==> src/rtl/cnt_tk1_schedule.sv <==
// rtl/cnt_tk1_schedule.sv - Romulus-N block counter LFSR and TK1 round tweakey streamer.
// Optional sticky counter-wrap detection is built when CNT_TK1_WRAP_EN is defined.
module cnt_tk1_schedule #(
  parameter int ROUNDS = 40,
  parameter int UNROLL = 1
) (
  input  logic                  clk,
  input  logic                  rst_n,
  input  logic                  cnt_load,
  input  logic [55:0]           cnt_in,
  input  logic                  cnt_init,
  input  logic                  cnt_inc,
  output logic [55:0]           cnt_out,
  input  logic [7:0]            domain,
  input  logic                  start,
  output logic                  ready,
  output logic [64*UNROLL-1:0]  rtk,
  output logic                  rtk_valid,
  input  logic                  rtk_ready,
  output logic                  rtk_last,
  output logic                  cnt_wrap
);

  localparam int IDXW = $clog2(ROUNDS + 1);

  typedef enum logic {S_IDLE, S_RUN} state_e;

  state_e          state_q, state_d;
  logic [127:0]    tk_q, tk_d;
  logic [IDXW-1:0] idx_q, idx_d;
  logic [55:0]     cnt_q, cnt_d, cnt_step;
  logic            start_ok, start_acc, last_idx;
  logic [127:0]    stage [UNROLL+1];
  logic [127:0]    tk_init;
  logic [64*UNROLL-1:0] rtk_all;

  // new[i] = old[P[i]], P = 9,15,8,13,10,14,12,11,0..7; byte 0 sits at [127:120]
  function automatic logic [127:0] pt(input logic [127:0] s);
    pt = {s[55:48], s[7:0], s[63:56], s[23:16], s[47:40], s[15:8], s[31:24], s[39:32],
          s[127:64]};
  endfunction

  function automatic logic [55:0] lfsr_step(input logic [55:0] c);
    lfsr_step = {c[54:0], 1'b0} ^ (c[55] ? 56'h95 : 56'h0);
  endfunction

`ifdef CNT_TK1_WRAP_EN
  logic wrap_q, wrap_d;
  assign start_ok = !wrap_q;
  assign cnt_wrap = wrap_q;
`else
  assign start_ok = 1'b1;
  assign cnt_wrap = 1'b0;
`endif

  assign start_acc = (state_q == S_IDLE) && start_ok && start;
  assign last_idx  = (idx_q == IDXW'(ROUNDS - UNROLL));

  always_comb begin
    stage[0] = tk_q;
    for (int k = 0; k < UNROLL; k++) stage[k+1] = pt(stage[k]);
    rtk_all = '0;
    for (int k = 0; k < UNROLL; k++) rtk_all[64*(UNROLL-k)-1 -: 64] = stage[k][127:64];
  end

  always_comb begin
    tk_init = '0;
    for (int i = 0; i < 7; i++) tk_init[127-8*i -: 8] = cnt_q[8*i +: 8];
    tk_init[71:64] = domain;
  end

  // Counter commands only act in IDLE; a same-cycle start already captured the old value
  always_comb begin
    cnt_d    = cnt_q;
    cnt_step = lfsr_step(cnt_q);
`ifdef CNT_TK1_WRAP_EN
    wrap_d   = wrap_q;
`endif
    if (state_q == S_IDLE) begin
      if (cnt_load) begin
        cnt_d = cnt_in;
`ifdef CNT_TK1_WRAP_EN
        wrap_d = 1'b0;
`endif
      end else if (cnt_init) begin
        cnt_d = 56'h1;
`ifdef CNT_TK1_WRAP_EN
        wrap_d = 1'b0;
`endif
      end else if (cnt_inc) begin
        cnt_d = cnt_step;
`ifdef CNT_TK1_WRAP_EN
        if (cnt_step == 56'h1) wrap_d = 1'b1;
`endif
      end
    end
  end

  always_ff @(posedge clk or negedge rst_n) begin
    if (!rst_n) begin
      state_q <= S_IDLE;
      tk_q    <= '0;
      idx_q   <= '0;
      cnt_q   <= 56'h1;
`ifdef CNT_TK1_WRAP_EN
      wrap_q  <= 1'b0;
`endif
    end else begin
      state_q <= state_d;
      tk_q    <= tk_d;
      idx_q   <= idx_d;
      cnt_q   <= cnt_d;
`ifdef CNT_TK1_WRAP_EN
      wrap_q  <= wrap_d;
`endif
    end
  end

  always_comb begin
    state_d = state_q;
    tk_d    = tk_q;
    idx_d   = idx_q;
    case (state_q)
      S_IDLE: begin
        if (start_acc) begin
          tk_d    = tk_init;
          idx_d   = '0;
          state_d = S_RUN;
        end
      end
      S_RUN: begin
        if (rtk_ready) begin
          tk_d  = stage[UNROLL];
          idx_d = idx_q + IDXW'(UNROLL);
          if (last_idx) state_d = S_IDLE;
        end
      end
      default: state_d = S_IDLE;
    endcase
  end

  always_comb begin
    ready     = (state_q == S_IDLE) && start_ok;
    rtk_valid = (state_q == S_RUN);
    rtk_last  = (state_q == S_RUN) && last_idx;
    rtk       = (state_q == S_RUN) ? rtk_all : '0;
    cnt_out   = cnt_q;
  end

endmodule

==> config.mk <==
export PLATFORM = ihp-sg13g2
export DESIGN_NAME = cnt_tk1_schedule
export DESIGN_NICKNAME = d
export VERILOG_FILES = /design/src/rtl/cnt_tk1_schedule.sv
export SDC_FILE = /design/constraint.sdc
export NUM_CORES = 1
export LEC_CHECK = 0
export BUFFER_PORTS_ARGS = -buffer_cell sg13g2_buf_2
export CORE_ASPECT_RATIO = 0.7
export CORE_UTILIZATION = 55
export CTS_CLUSTER_DIAMETER = 200
export DETAILED_ROUTE_END_ITERATION = 8
export PLACE_DENSITY = 0.86
export SLEW_MARGIN = 20
export SYNTH_ARGS = -nofsm -noshare
export SYNTH_HDL_FRONTEND = slang
export SYNTH_SLANG_ARGS = --single-unit
==> constraint.sdc <==
create_clock -name clk -period 1.1 [get_ports clk]
set_input_delay 0.33 -clock clk [delete_from_list [all_inputs] [get_ports clk]]
set_output_delay 0.33 -clock clk [all_outputs]
set_load 0.05 [all_outputs]
; Word level (Yosys, flattened, before mapping)
; Cells that the tools add are included.
[classes]
add_sub_neg = 1
n_eq_ne = 3
muxes = 15
bitwise = 2
n_reduce_logical = 5
[ops]
columns = operator, count
row1 = 128-bit two-way mux, 2
row2 = 128-bit one-hot mux with 2 select lines, 1
row3 = 56-bit two-way mux, 3
row4 = 64-bit two-way mux, 1
row5 = 56-bit by 8-bit bitwise XOR with 56-bit output, 1
row6 = 6-bit two-way mux, 2
row7 = 6-bit one-hot mux with 2 select lines, 1
row8 = 8-bit two-way mux, 1
row9 = "6-bit by 1-bit adder with 6-bit output, second input constant", 1
row10 = "6-bit equality test, second input constant", 1
row11 = "2-bit inequality test, second input constant", 2
row12 = 2-bit AND reduction, 2
row13 = 1-bit two-way mux, 3
row14 = 3-bit nonzero test, 1
row15 = 1-bit logical AND, 2
row16 = 1-bit one-hot mux with 2 select lines, 1
row17 = 1-bit inverter, 1
[word_totals]
regBits = 191
in_bits = 71
out_inout_bits = 124
word_cells = 30

; Depth between registers and ports, before layout
; Gate-level depths: netlist of the first run.
[depth]
depth_word = 5
mapped_depth = 7
depth_no_buf = 3

; Least setup slack after synthesis of the first run
; Ideal clock, no wire load.
[synth_timing]
path_kind = register -> output
startpoint = reg state_q, in the netlist rtk_valid
endpoint = out rtk[0]
t_arrival_ps = 1075
path_slack_ps = -305
path_stages_with_launch = 7
path_cell_list = dfrbpq_1 buf_8 buf_8 buf_4 buf_1 and2_1 buf_1
[synth_via]
elab_chain_len = 1
[synth_lines]
columns = element, line
row1 = from (decl), 28  ; state_e state_q, state_d;
row2 = from (signal assigned), 109  ; state_q <= state_d;
row3 = 64-bit two-way mux, 146  ; rtk = (state_q == S_RUN) ? rtk_all : '0;
row4 = to (decl), 17  ; output logic [64*UNROLL-1:0] rtk,
; Every way passes these cells.

; Final worst setup path of the first run
[layout_timing]
startpoint = reg state_q, in the netlist rtk_valid
endpoint = out rtk[37]
; The elaborated chain is that of the path after synthesis.

==> flow_summary.json, run 1 <==
{
  "required_ns": 0.77,
  "cp-start-kind": "flop",
  "drtAntennaViolNets": 0,
  "instances_no_fill": 1439,
  "endpoint_kind": "output pin",
  "postCtsHoldBufs": 0,
  "irDropWorstVdd_mv": 24.2,
  "routed_wl_um": 57500,
  "ys_seq_area_frac": 0.534,
  "n_antenna_cell": 0,
  "post-route-period-util": 1.31,
  "die_w_um": 248,
  "period_minus_slack_ns": 1.44,
  "place_inst": 1365,
  "grt_max_degree": 17,
  "power.density_mw_per_mm2": 1380,
  "ys_warn_count": 1,
  "fin_area_mm2": 0.0249,
  "fp-row-count": 39,
  "ys_ff_latch": 191,
  "slew_headroom": 0.904,
  "die-area_mm2": 0.0458,
  "cp.arrival_ns": 1.11,
  "post-place-ws_ns": -0.166,
  "grtUsagemetal3": 0.229,
  "violations": "fanout limit, setup timing",
  "gr-usage-metal4": 0.0182,
  "cap_violations": 0,
  "setup_slack_ns": -0.344,
  "p_leak_nw": 746,
  "critical_path_peak_fanout": 8,
  "grt_pass1_vias": 9606,
  "pin_count": 195,
  "clock_latency_ns": 0.38,
  "status": "finished with violations",
  "cts_buffers": 49,
  "place_area_mm2": 0.0206,
  "finish.utilization": 0.792,
  "nNetsFinal": 1510,
  "ys_types": 27,
  "gp_congestion": 0.538,
  "setup-violations-final": 188,
  "grtUsagemetal2": 0.359,
  "crit_type": "flop to output pin",
  "htree_levels": 5,
  "fillerInstances": 965,
  "cts_tree": "built",
  "clkTransAtPathRegs_ns": 0.03,
  "dieHeight_um": 184,
  "ys.flop_type": "dfrbpq_1",
  "drive_above_1_share": 0.353,
  "multi_input_area_mm2": 0.00641,
  "hp-class": "input port to flop",
  "via_count": 10310,
  "grt_overflow_total": 0,
  "holdWs_ns": 0.175,
  "port_buffers": 193,
  "clock_path_buffers": 3,
  "routedWlPerCell_um": 40.0,
  "drv_fanout": 1,
  "taps": 0,
  "tightestPinTransition_ns": 0.242,
  "cts_num_sinks": 191,
  "cts-root-buf": "buf_8",
  "vias_per_cell": 7.16,
  "core_area_mm2": 0.0314,
  "groute.usage.overall": 0.147,
  "skew_ns": 0.00894,
  "grt_pass1_wl_um": 76100,
  "dr.pass1.iters": 5,
  "drc": 0,
  "place_hpwl_um": 33300,
  "fmax_ghz": 0.693,
  "top_usage_layer": "Metal2",
  "seq_area_mm2": 0.00946,
  "dr.first_iter.drc_count": 1346,
  "finalMaxSlewViolations": 0,
  "rsz0062_at_grt": "true",
  "grt_antenna_before_repair": 0,
  "synth_fp_nets": 1188,
  "avgSynthCellArea_um2": 15.7,
  "hold_viol": 0,
  "synthesis.area_mm2": 0.0175,
  "start_util": 0.558,
  "area_growth_syn_to_layout_pct": 41.9,
  "netlist_instances": 1117
}
==> cell families after synthesis <==
group / count (synthesis) / share of synthesized area
buffers and inverters: 227 / 0.108
and+or+nand+nor: 327 / 0.157
xor gates and xnor gates: 5 / 0.00414
muxes: 4 / 0.00414
DFF: 191 / 0.534
AOI/OAI and AO/OA: 362 / 0.193
other: 1 / 0.000414
==> worst paths after layout <==
kind / start / cells after the start / slack, ns / end
max in group asynchronous: rst_n / 4 / 0.34 / tk_q[107]$_DFFE_PN0P_
setup reg to reg: rtk_valid$_DFF_PN0_ / 8 / -0.19 / tk_q[1]$_DFFE_PN0P_
hold reg to reg: tk_q[108]$_DFFE_PN0P_ / 2 / 0.30 / tk_q[44]$_DFFE_PN0P_
min in group asynchronous: rst_n / 1 / 0.23 / cnt_out[27]$_DFFE_PN0P_
setup / recovery: rtk_valid$_DFF_PN0_ / 5 / -0.34 / rtk[37]
hold / removal: domain[7] / 3 / 0.17 / tk_q[71]$_DFFE_PN0P_
==> Yosys cell counts, types with 2 or more instances <==
cell	number	area, µm²
dfrbpq_1	191	9360
o21ai_1	175	1590
a21oi_1	130	1180
and2_1	129	1170
buf_1	105	762
nor2_1	71	515
inv_1	69	376
nand2_1	65	472
a22oi_1	56	608
nor2b_1	49	445
buf_2	22	200
buf_4	16	232
buf_8	13	307
nand3_1	5	45.4
xor2_1	5	72.6
mux2_1	4	72.6
inv_2	2	14.5
==> critical path, cell delays in order, from the launching register on <==
cell and delay [ns]:
dfrbpq_2 0.24, buf_8 0.12, buf_16 0.08, buf_16 0.07
and2_2 0.13, buf_8 0.10
==> per-stage QoR <==
| step | setup TNS [ns] | power, mW |
|---|---|---|
| global placement | -1.15 | 23.0 |
| finish | -28.88 | 34.2 |
| detailed placement | -4.23 | 23.2 |
| CTS | -20.83 | 32.5 |
| floorplan | -3.99 | 21.0 |
| global route | -40.31 | 35.2 |
==> power by group <==
| part | total [mW] | internal, mW | switching, mW |
|---|---|---|---|
| clock network | 6.69 | 4.33 | 2.36 |
| registers | 15.0 | 12.9 | 2.02 |
| logic | 12.6 | 5.91 | 6.67 |
| total | 34.2 | 23.2 | 11.1 |
==> state kept, by name, summed over array words and instances (netlist names) <==
signal,cells
cnt_out,56
idx_q,6
rtk_valid,1
tk_q,128
==> placed cells by master (no fill, tap or decap), types with 3 or more instances in the layout <==
cell,instances
buf_8,216
o21ai_1,175
dfrbpq_1,136
a21oi_1,125
buf_2,117
and2_1,95
buf_1,80
inv_1,69
nor2_1,64
nand2_1,62
a22oi_1,56
dfrbpq_2,55
nor2b_1,49
and2_2,34
buf_4,34
buf_16,30
nor2_2,7
a21oi_2,5
nand3_1,5
xor2_1,5
nand2_2,3
mux2_1,3
==> metal layers <==
metal / wire [µm] / part of all wire / vias up
Metal5: 219 / 0.0038 / -
Metal4: 8180 / 0.14 / 24
Metal2: 25400 / 0.44 / 4892
Metal1: - / - / 4436
Metal3: 23700 / 0.41 / 958
==> area by class of cell <==
class	instances	area share
Clock buffer	50	0.0608
Clock inverter	1	0.000219
Inverter	71	0.0163
Multi-Input combinational cell	698	0.258
Sequential cell	191	0.380
Tie cell	1	0.000292
Timing Repair Buffer	427	0.285
==> timing repair <==
item | 4_1_cts | 5_1_grt
setup buffers | 12 | 12
pin swaps | 5 | 4
endpoints found under the setup margin | 212 | 253
resized for setup | 307 | 113
endpoints found under the hold margin | 0 | 0
Note: power is estimated with default switching activity, not from simulation.
==> inputs of run 2 (changes only) <==
--- a/config.mk
+++ b/config.mk
@@ -7,10 +7,10 @@
 export LEC_CHECK = 0
 export BUFFER_PORTS_ARGS = -buffer_cell sg13g2_buf_2
 export CORE_ASPECT_RATIO = 0.7
-export CORE_UTILIZATION = 55
+export CORE_UTILIZATION = 56
 export CTS_CLUSTER_DIAMETER = 200
 export DETAILED_ROUTE_END_ITERATION = 8
-export PLACE_DENSITY = 0.86
+export PLACE_DENSITY = 0.87
 export SLEW_MARGIN = 20
 export SYNTH_ARGS = -nofsm -noshare
 export SYNTH_HDL_FRONTEND = slang
==> run 2 against run 1 <==
The flow still finishes with violations (fanout limit, setup timing). Maximum frequency rose by 0.62%. Hold slack improved by 0.0071 ns. Sequential share of layout area rose by 0.60 points. Clock-buffer cell count did not move. Setup slack improved by 0.0089 ns. Clock power fell by 1%. Register-to-register slack barely moved. Largest power group unchanged.
==> flow_summary.json, run 2 (synthesis gave the netlist of run 1 again) <==
{
  "status": "finished with violations",
  "violations": "fanout limit, setup timing",
  "hold_path_end": "cnt_out[12]$_DFFE_PN0P_",
  "hold_viol": 0,
  "rr_endpoint": "tk_q[110]$_DFFE_PN0P_",
  "cp-start-kind": "flop",
  "htree_levels": 5,
  "dieHeight_um": 183,
  "fp-row-count": 38,
  "p_switching_mw": 10.6,
  "period_minus_slack_ns": 1.43,
  "drtAntennaViolNets": 0,
  "grt_antenna_before_repair": 0,
  "path_cells": "buf_16 -> buf_1 -> buf_8 -> buf_8 -> and2_2 -> buf_8",
  "intPower_mw": 22.7,
  "cap_violations": 0,
  "via_count": 9925,
  "slew_headroom": 0.898,
  "r2r-start": "rtk_valid$_DFF_PN0_",
  "area_growth_syn_to_layout_pct": 38.6,
  "largest_reg_flops": 128,
  "die_w_um": 246,
  "combinationalPowerShare": 0.359,
  "cts_tree": "built",
  "drv_fanout": 1,
  "fmax_ghz": 0.697,
  "hold_start": "cnt_in[12]",
  "clock_path_buffers": 3,
  "layout_common_cells": "buf_8 (191), o21ai_1 (175), dfrbpq_1 (174), buf_2 (134), a21oi_1 (129)",
  "critical_path_peak_fanout": 8,
  "gp_congestion": 0.561,
  "hp-class": "input port to flop",
  "grt_max_degree": 17,
  "grt_overflow_total": 0,
  "reg2reg_depth": 9,
  "grt_pass1_vias": 9604,
  "routed_wl_um": 52700,
  "holdPathStages": 3,
  "port_buffers": 193,
  "cts_buffers": 49,
  "swShare": 0.319,
  "dr.first_iter.drc_count": 1144,
  "tightestPinTransition_ns": 0.257,
  "clock_latency_ns": 0.38,
  "postCtsHoldBufs": 0,
  "finalSetupTns_ns": -32.25,
  "nNetsFinal": 1516,
  "cp.arrival_ns": 1.10,
  "power_frac_clock": 0.198,
  "crit_path_frequent_cell": "buf_8",
  "place_hpwl_um": 33800,
  "taps": 0,
  "power.density_mw_per_mm2": 1370,
  "die-area_mm2": 0.0451,
  "setup-violations-final": 195,
  "n_antenna_cell": 0,
  "skew_ns": 0.0197,
  "layout_commonest_cell": "buf_8",
  "place_area_mm2": 0.0205,
  "reg2reg_slack_ns": -0.18,
  "power.share.sequential": 0.442,
  "core_area_mm2": 0.0303,
  "routedWlPerCell_um": 36.4,
  "p_leak_nw": 685,
  "groute.usage.overall": 0.146,
  "required_ns": 0.77,
  "rsz0062_at_grt": "true",
  "pin_count": 195,
  "drive_above_1_share": 0.329,
  "cpPeakStageDelay_ns": 0.22,
  "crit_type": "flop to output pin",
  "setup_slack_ns": -0.335,
  "cp_num_buf_inv": 5,
  "dr.pass1.iters": 5,
  "irDropWorstVdd_mv": 21.9,
  "vias_per_cell": 6.87,
  "fin_area_mm2": 0.0243,
  "top_register": "tk_q",
  "grt_pass1_wl_um": 75700,
  "start_util": 0.578,
  "finalMaxSlewViolations": 0,
  "cts-root-buf": "buf_8",
  "critical-path-slowest-cell": "dfrbpq_2",
  "cp_top_family": "buffers and inverters",
  "post-route-period-util": 1.30,
  "endpoint_kind": "output pin",
  "drc": 0,
  "cts_num_sinks": 191,
  "clkTransAtPathRegs_ns": 0.03
}
-- run 2: worst max-delay path by stage --
stage	start	end	slack, ns	depth (start not counted)
final	rtk_valid$_DFF_PN0_	rtk[1]	-0.33	6
after global routing	rtk_valid$_DFF_PN0_	rtk[14]	-0.40	5
after CTS	rtk_valid$_DFF_PN0_	rtk[22]	-0.34	6
after detailed placement	cnt_load	cnt_out[24]$_DFFE_PN0P_	-0.12	8
after global placement	rtk_ready	tk_q[26]$_DFFE_PN0P_	0.004	6
after floorplan	rtk_valid$_DFF_PN0_	rtk[11]	-0.1	6
-- run 2: metal layers --
metal   routed length (µm)  global-route usage  vias to the layer above
Metal1                   -                   -                     4449
Metal2               24800               0.364                     4713
Metal3               22200               0.225                      747
Metal5                 135                   0                        -
Metal4                5540              0.0146                       16
-- run 2: worst register-to-register path, stage by stage, from the launching register on --
cell and delay (ns):
dfrbpq_2 0.22, buf_1 0.10, buf_8 0.09, buf_1 0.08, mux2_2 0.21, buf_8 0.11
buf_8 0.09, buf_2 0.11, nor2_2 0.07, a21oi_1 0.06
-- run 2: per-stage QoR --
stage | setup WS (ns) | instances | power, mW | hold slack [ns] | util
finish | -0.335 | 1445 | 33.3 | 0.182 | 0.801
global route | -0.405 | 1445 | 34.2 | 0.122 | 0.801
CTS | -0.343 | 1440 | 32.5 | 0.160 | 0.790
detailed placement | -0.119 | 1380 | 23.2 | 0.289 | 0.676
global placement | 0.00402 | 1375 | 23.0 | 0.285 | 0.675
floorplan | -0.0952 | 1117 | 21.0 | 0.272 | -
-- run 2: final cells by class --
class | instances | area (µm²)
clock buffer | 50 | 1510
clock inverter | 1 | 5.44
fill | 949 | 6030
inverter | 71 | 401
multi-input combinational | 698 | 6430
sequential | 191 | 9390
tie | 1 | 7.26
timing repair buffer | 433 | 6560
-- run 2: repair_timing --
item | 4_1_cts | 5_1_grt
endpoints found under the setup margin | 136 | 247
resized for setup | 300 | 62
hold endpoints to repair | 0 | 0
setup buffers | 9 | 7
pin swaps | 3 | 2
-- run 2: power groups by stage --
stage / clock network [mW] / logic (mW) / registers [mW]
3_5_place_dp: 0 / 8.89 / 14.3
6_report: 6.60 / 12.0 / 14.7
2_1_floorplan: 0 / 5.68 / 15.3
4_1_cts: 6.49 / 11.5 / 14.5
3_3_place_gp: 0 / 8.67 / 14.3
5_1_grt: 6.85 / 12.5 / 14.9
==> inputs of run 3 (changes only) <==
--- a/config.mk
+++ b/config.mk
@@ -5,8 +5,8 @@
 export SDC_FILE = /design/constraint.sdc
 export NUM_CORES = 1
 export LEC_CHECK = 0
+export ABC_AREA = 1
 export BUFFER_PORTS_ARGS = -buffer_cell sg13g2_buf_2
-export CORE_ASPECT_RATIO = 0.7
 export CORE_UTILIZATION = 56
 export CTS_CLUSTER_DIAMETER = 200
 export DETAILED_ROUTE_END_ITERATION = 8
==> run 3 against run 2 <==
Sequential power rose by 5%. Clock skew fell by 0.011 ns. Highest routed layer unchanged. Clock-buffer cell count did not move. Largest cell class unchanged. Critical path type unchanged. The flow still finishes with violations (fanout limit, setup timing). Combinational power rose by 33%. Critical endpoint is now rtk_last.
==> flow_summary.json, run 3 <==
{
  "cts_tree": "built",
  "synthTopCellsByArea": "dfrbpq_1 (55%), nand2_1 (6.7%), nor2_1 (6.3%)",
  "place_hpwl_um": 30600,
  "cp_num_buf_inv": 3,
  "crit_path_frequent_cell": "buf_8",
  "layout_common_cells": "buf_8 (214), buf_1 (207), dfrbpq_1 (140), nor2_1 (111), buf_2 (110)",
  "finalSetupTns_ns": -52.19,
  "synth.largest_area_cell": "dfrbpq_1",
  "drv_fanout": 1,
  "power.density_mw_per_mm2": 1400,
  "setup_slack_ns": -0.352,
  "pin_count": 195,
  "routedWlPerCell_um": 43.3,
  "crit_type": "flop to output pin",
  "top_register": "tk_q",
  "core_area_mm2": 0.0295,
  "netlist_instances": 1092,
  "status": "finished with violations",
  "place_area_mm2": 0.0198,
  "grt_antenna_before_repair": 0,
  "multi_input_area_mm2": 0.00622,
  "cts_buffers": 49,
  "die_w_um": 209,
  "cpPeakStageDelay_ns": 0.23,
  "fp-row-count": 45,
  "clock_latency_ns": 0.38,
  "fin_area_mm2": 0.0273,
  "cp_top_family": "buffers and inverters",
  "start_util": 0.575,
  "ys_seq_area_frac": 0.552,
  "synth_most_common_cell": "dfrbpq_1",
  "slew_headroom": 0.879,
  "place_inst": 1362,
  "via_count": 11662,
  "grt_pass1_vias": 9758,
  "drive_above_1_share": 0.426,
  "post-route-period-util": 1.32,
  "layout_commonest_cell": "buf_8",
  "hp-class": "input port to flop",
  "area_growth_syn_to_layout_pct": 61.0,
  "port_buffers": 193,
  "hold_viol": 0,
  "violations": "fanout limit, setup timing",
  "endpoint_kind": "output pin",
  "dr.pass1.iters": 5,
  "p_leak_nw": 549,
  "synthesis.area_mm2": 0.0169,
  "dr.first_iter.drc_count": 1589,
  "nNetsFinal": 1634,
  "taps": 0,
  "drc": 0,
  "dieHeight_um": 209,
  "ys_types": 24,
  "critical_path_peak_fanout": 5,
  "routed_wl_um": 67600,
  "cp.arrival_ns": 1.12,
  "setup-violations-final": 259,
  "clkTransAtPathRegs_ns": 0.03,
  "grt_overflow_total": 0,
  "yosysTopAreaCellShare": 0.552,
  "seq_area_mm2": 0.00945,
  "fillerInstances": 567,
  "largest_reg_flops": 128,
  "skew_ns": 0.00892,
  "groute.usage.overall": 0.157,
  "rsz0062_at_grt": "true",
  "drtAntennaViolNets": 0,
  "ys.flop_type": "dfrbpq_1",
  "avgSynthCellArea_um2": 15.5,
  "irDropWorstVdd_mv": 17.2,
  "finalMaxSlewViolations": 0,
  "grt_max_degree": 17,
  "ys_ff_latch": 191,
  "postCtsHoldBufs": 0,
  "cts-root-buf": "buf_8",
  "gp_congestion": 0.592,
  "vias_per_cell": 7.46,
  "synth_fp_nets": 1163,
  "n_antenna_cell": 0,
  "path_cells": "buf_8 -> buf_2 -> nand3_1 -> nor2b_2 -> buf_8",
  "htree_levels": 5,
  "instances_no_fill": 1563,
  "cp-start-kind": "flop",
  "ys_warn_count": 1,
  "finalPower_mw": 38.2,
  "period_minus_slack_ns": 1.45,
  "die-area_mm2": 0.0436,
  "cap_violations": 0,
  "cts_num_sinks": 191,
  "fmax_ghz": 0.688,
  "required_ns": 0.77,
  "grt_pass1_wl_um": 78300,
  "critical-path-slowest-cell": "dfrbpq_2",
  "synthTopCellsByCount": "dfrbpq_1 (191), nand2_1 (157), nor2_1 (148)",
  "tightestPinTransition_ns": 0.304,
  "clock_path_buffers": 3
}
run 3: power breakdown:
part	internal, mW	total (mW)	switching [mW]
Clock	4.34	6.81	2.47
Combinational	7.40	16.0	8.64
Sequential	13.3	15.4	2.10
run 3: cell type report:
class,count,area share
clock inverter,1,0.000200
sequential,191,0.347
inverter,110,0.0303
tie,1,0.000266
timing repair buffer,558,0.339
clock buffer,50,0.0554
multi-input combinational,652,0.228
run 3: kinds of logic after synthesis:
family                 count (synthesis)  synth area share
other                                  1          0.000429
buffers and inverters                248             0.113
flip-flops                           191             0.552
multiplexers                           8           0.00857
XOR/XNOR                               1          0.000857
AND/OR/NAND/NOR                      345             0.153
AO/OA/AOI/OAI                        298             0.172
run 3: tightest hold or removal path: stages:
cell     delay [ns]
buf_2          0.06
a22oi_1        0.09
a21oi_1        0.06
run 3: per-layer routing:
layer | routed length, µm | share of wire | global-route usage
Metal5 | 166 | 0.0025 | 0
Metal4 | 12600 | 0.19 | 0.0234
Metal3 | 23500 | 0.35 | 0.204
Metal2 | 31400 | 0.46 | 0.431
run 3: final timing paths:
path	start	endpoint	slack [ns]	cells after the start
setup reg to reg	rtk_valid$_DFF_PN0_	tk_q[11]$_DFFE_PN0P_	-0.34	15
hold reg to reg	tk_q[48]$_DFFE_PN0P_	tk_q[48]$_DFFE_PN0P_	0.30	2
hold / removal	cnt_in[23]	cnt_out[23]$_DFFE_PN0P_	0.19	3
min in group asynchronous	rst_n	tk_q[30]$_DFFE_PN0P_	0.27	2
max in group asynchronous	rst_n	tk_q[83]$_DFFE_PN0P_	0.23	5
setup / recovery	rtk_valid$_DFF_PN0_	rtk_last	-0.35	5
run 3: timing repair:
| action | in CTS | in global routing |
|---|---|---|
| setup endpoints to repair | 220 | 283 |
| pin swaps | 5 | 3 |
| cloned | 0 | 0 |
| setup buffers | 101 | 76 |
| gates resized for setup | 480 | 243 |
run 3: stage by stage:
step / hold WS [ns] / setup WS, ns / utilization
2_1_floorplan: 0.264 / -0.0242 / -
3_3_place_gp: 0.276 / -0.0414 / 0.672
3_5_place_dp: 0.278 / -0.134 / 0.673
4_1_cts: 0.151 / -0.317 / 0.851
5_1_grt: 0.175 / -0.408 / 0.925
6_report: 0.191 / -0.352 / 0.925
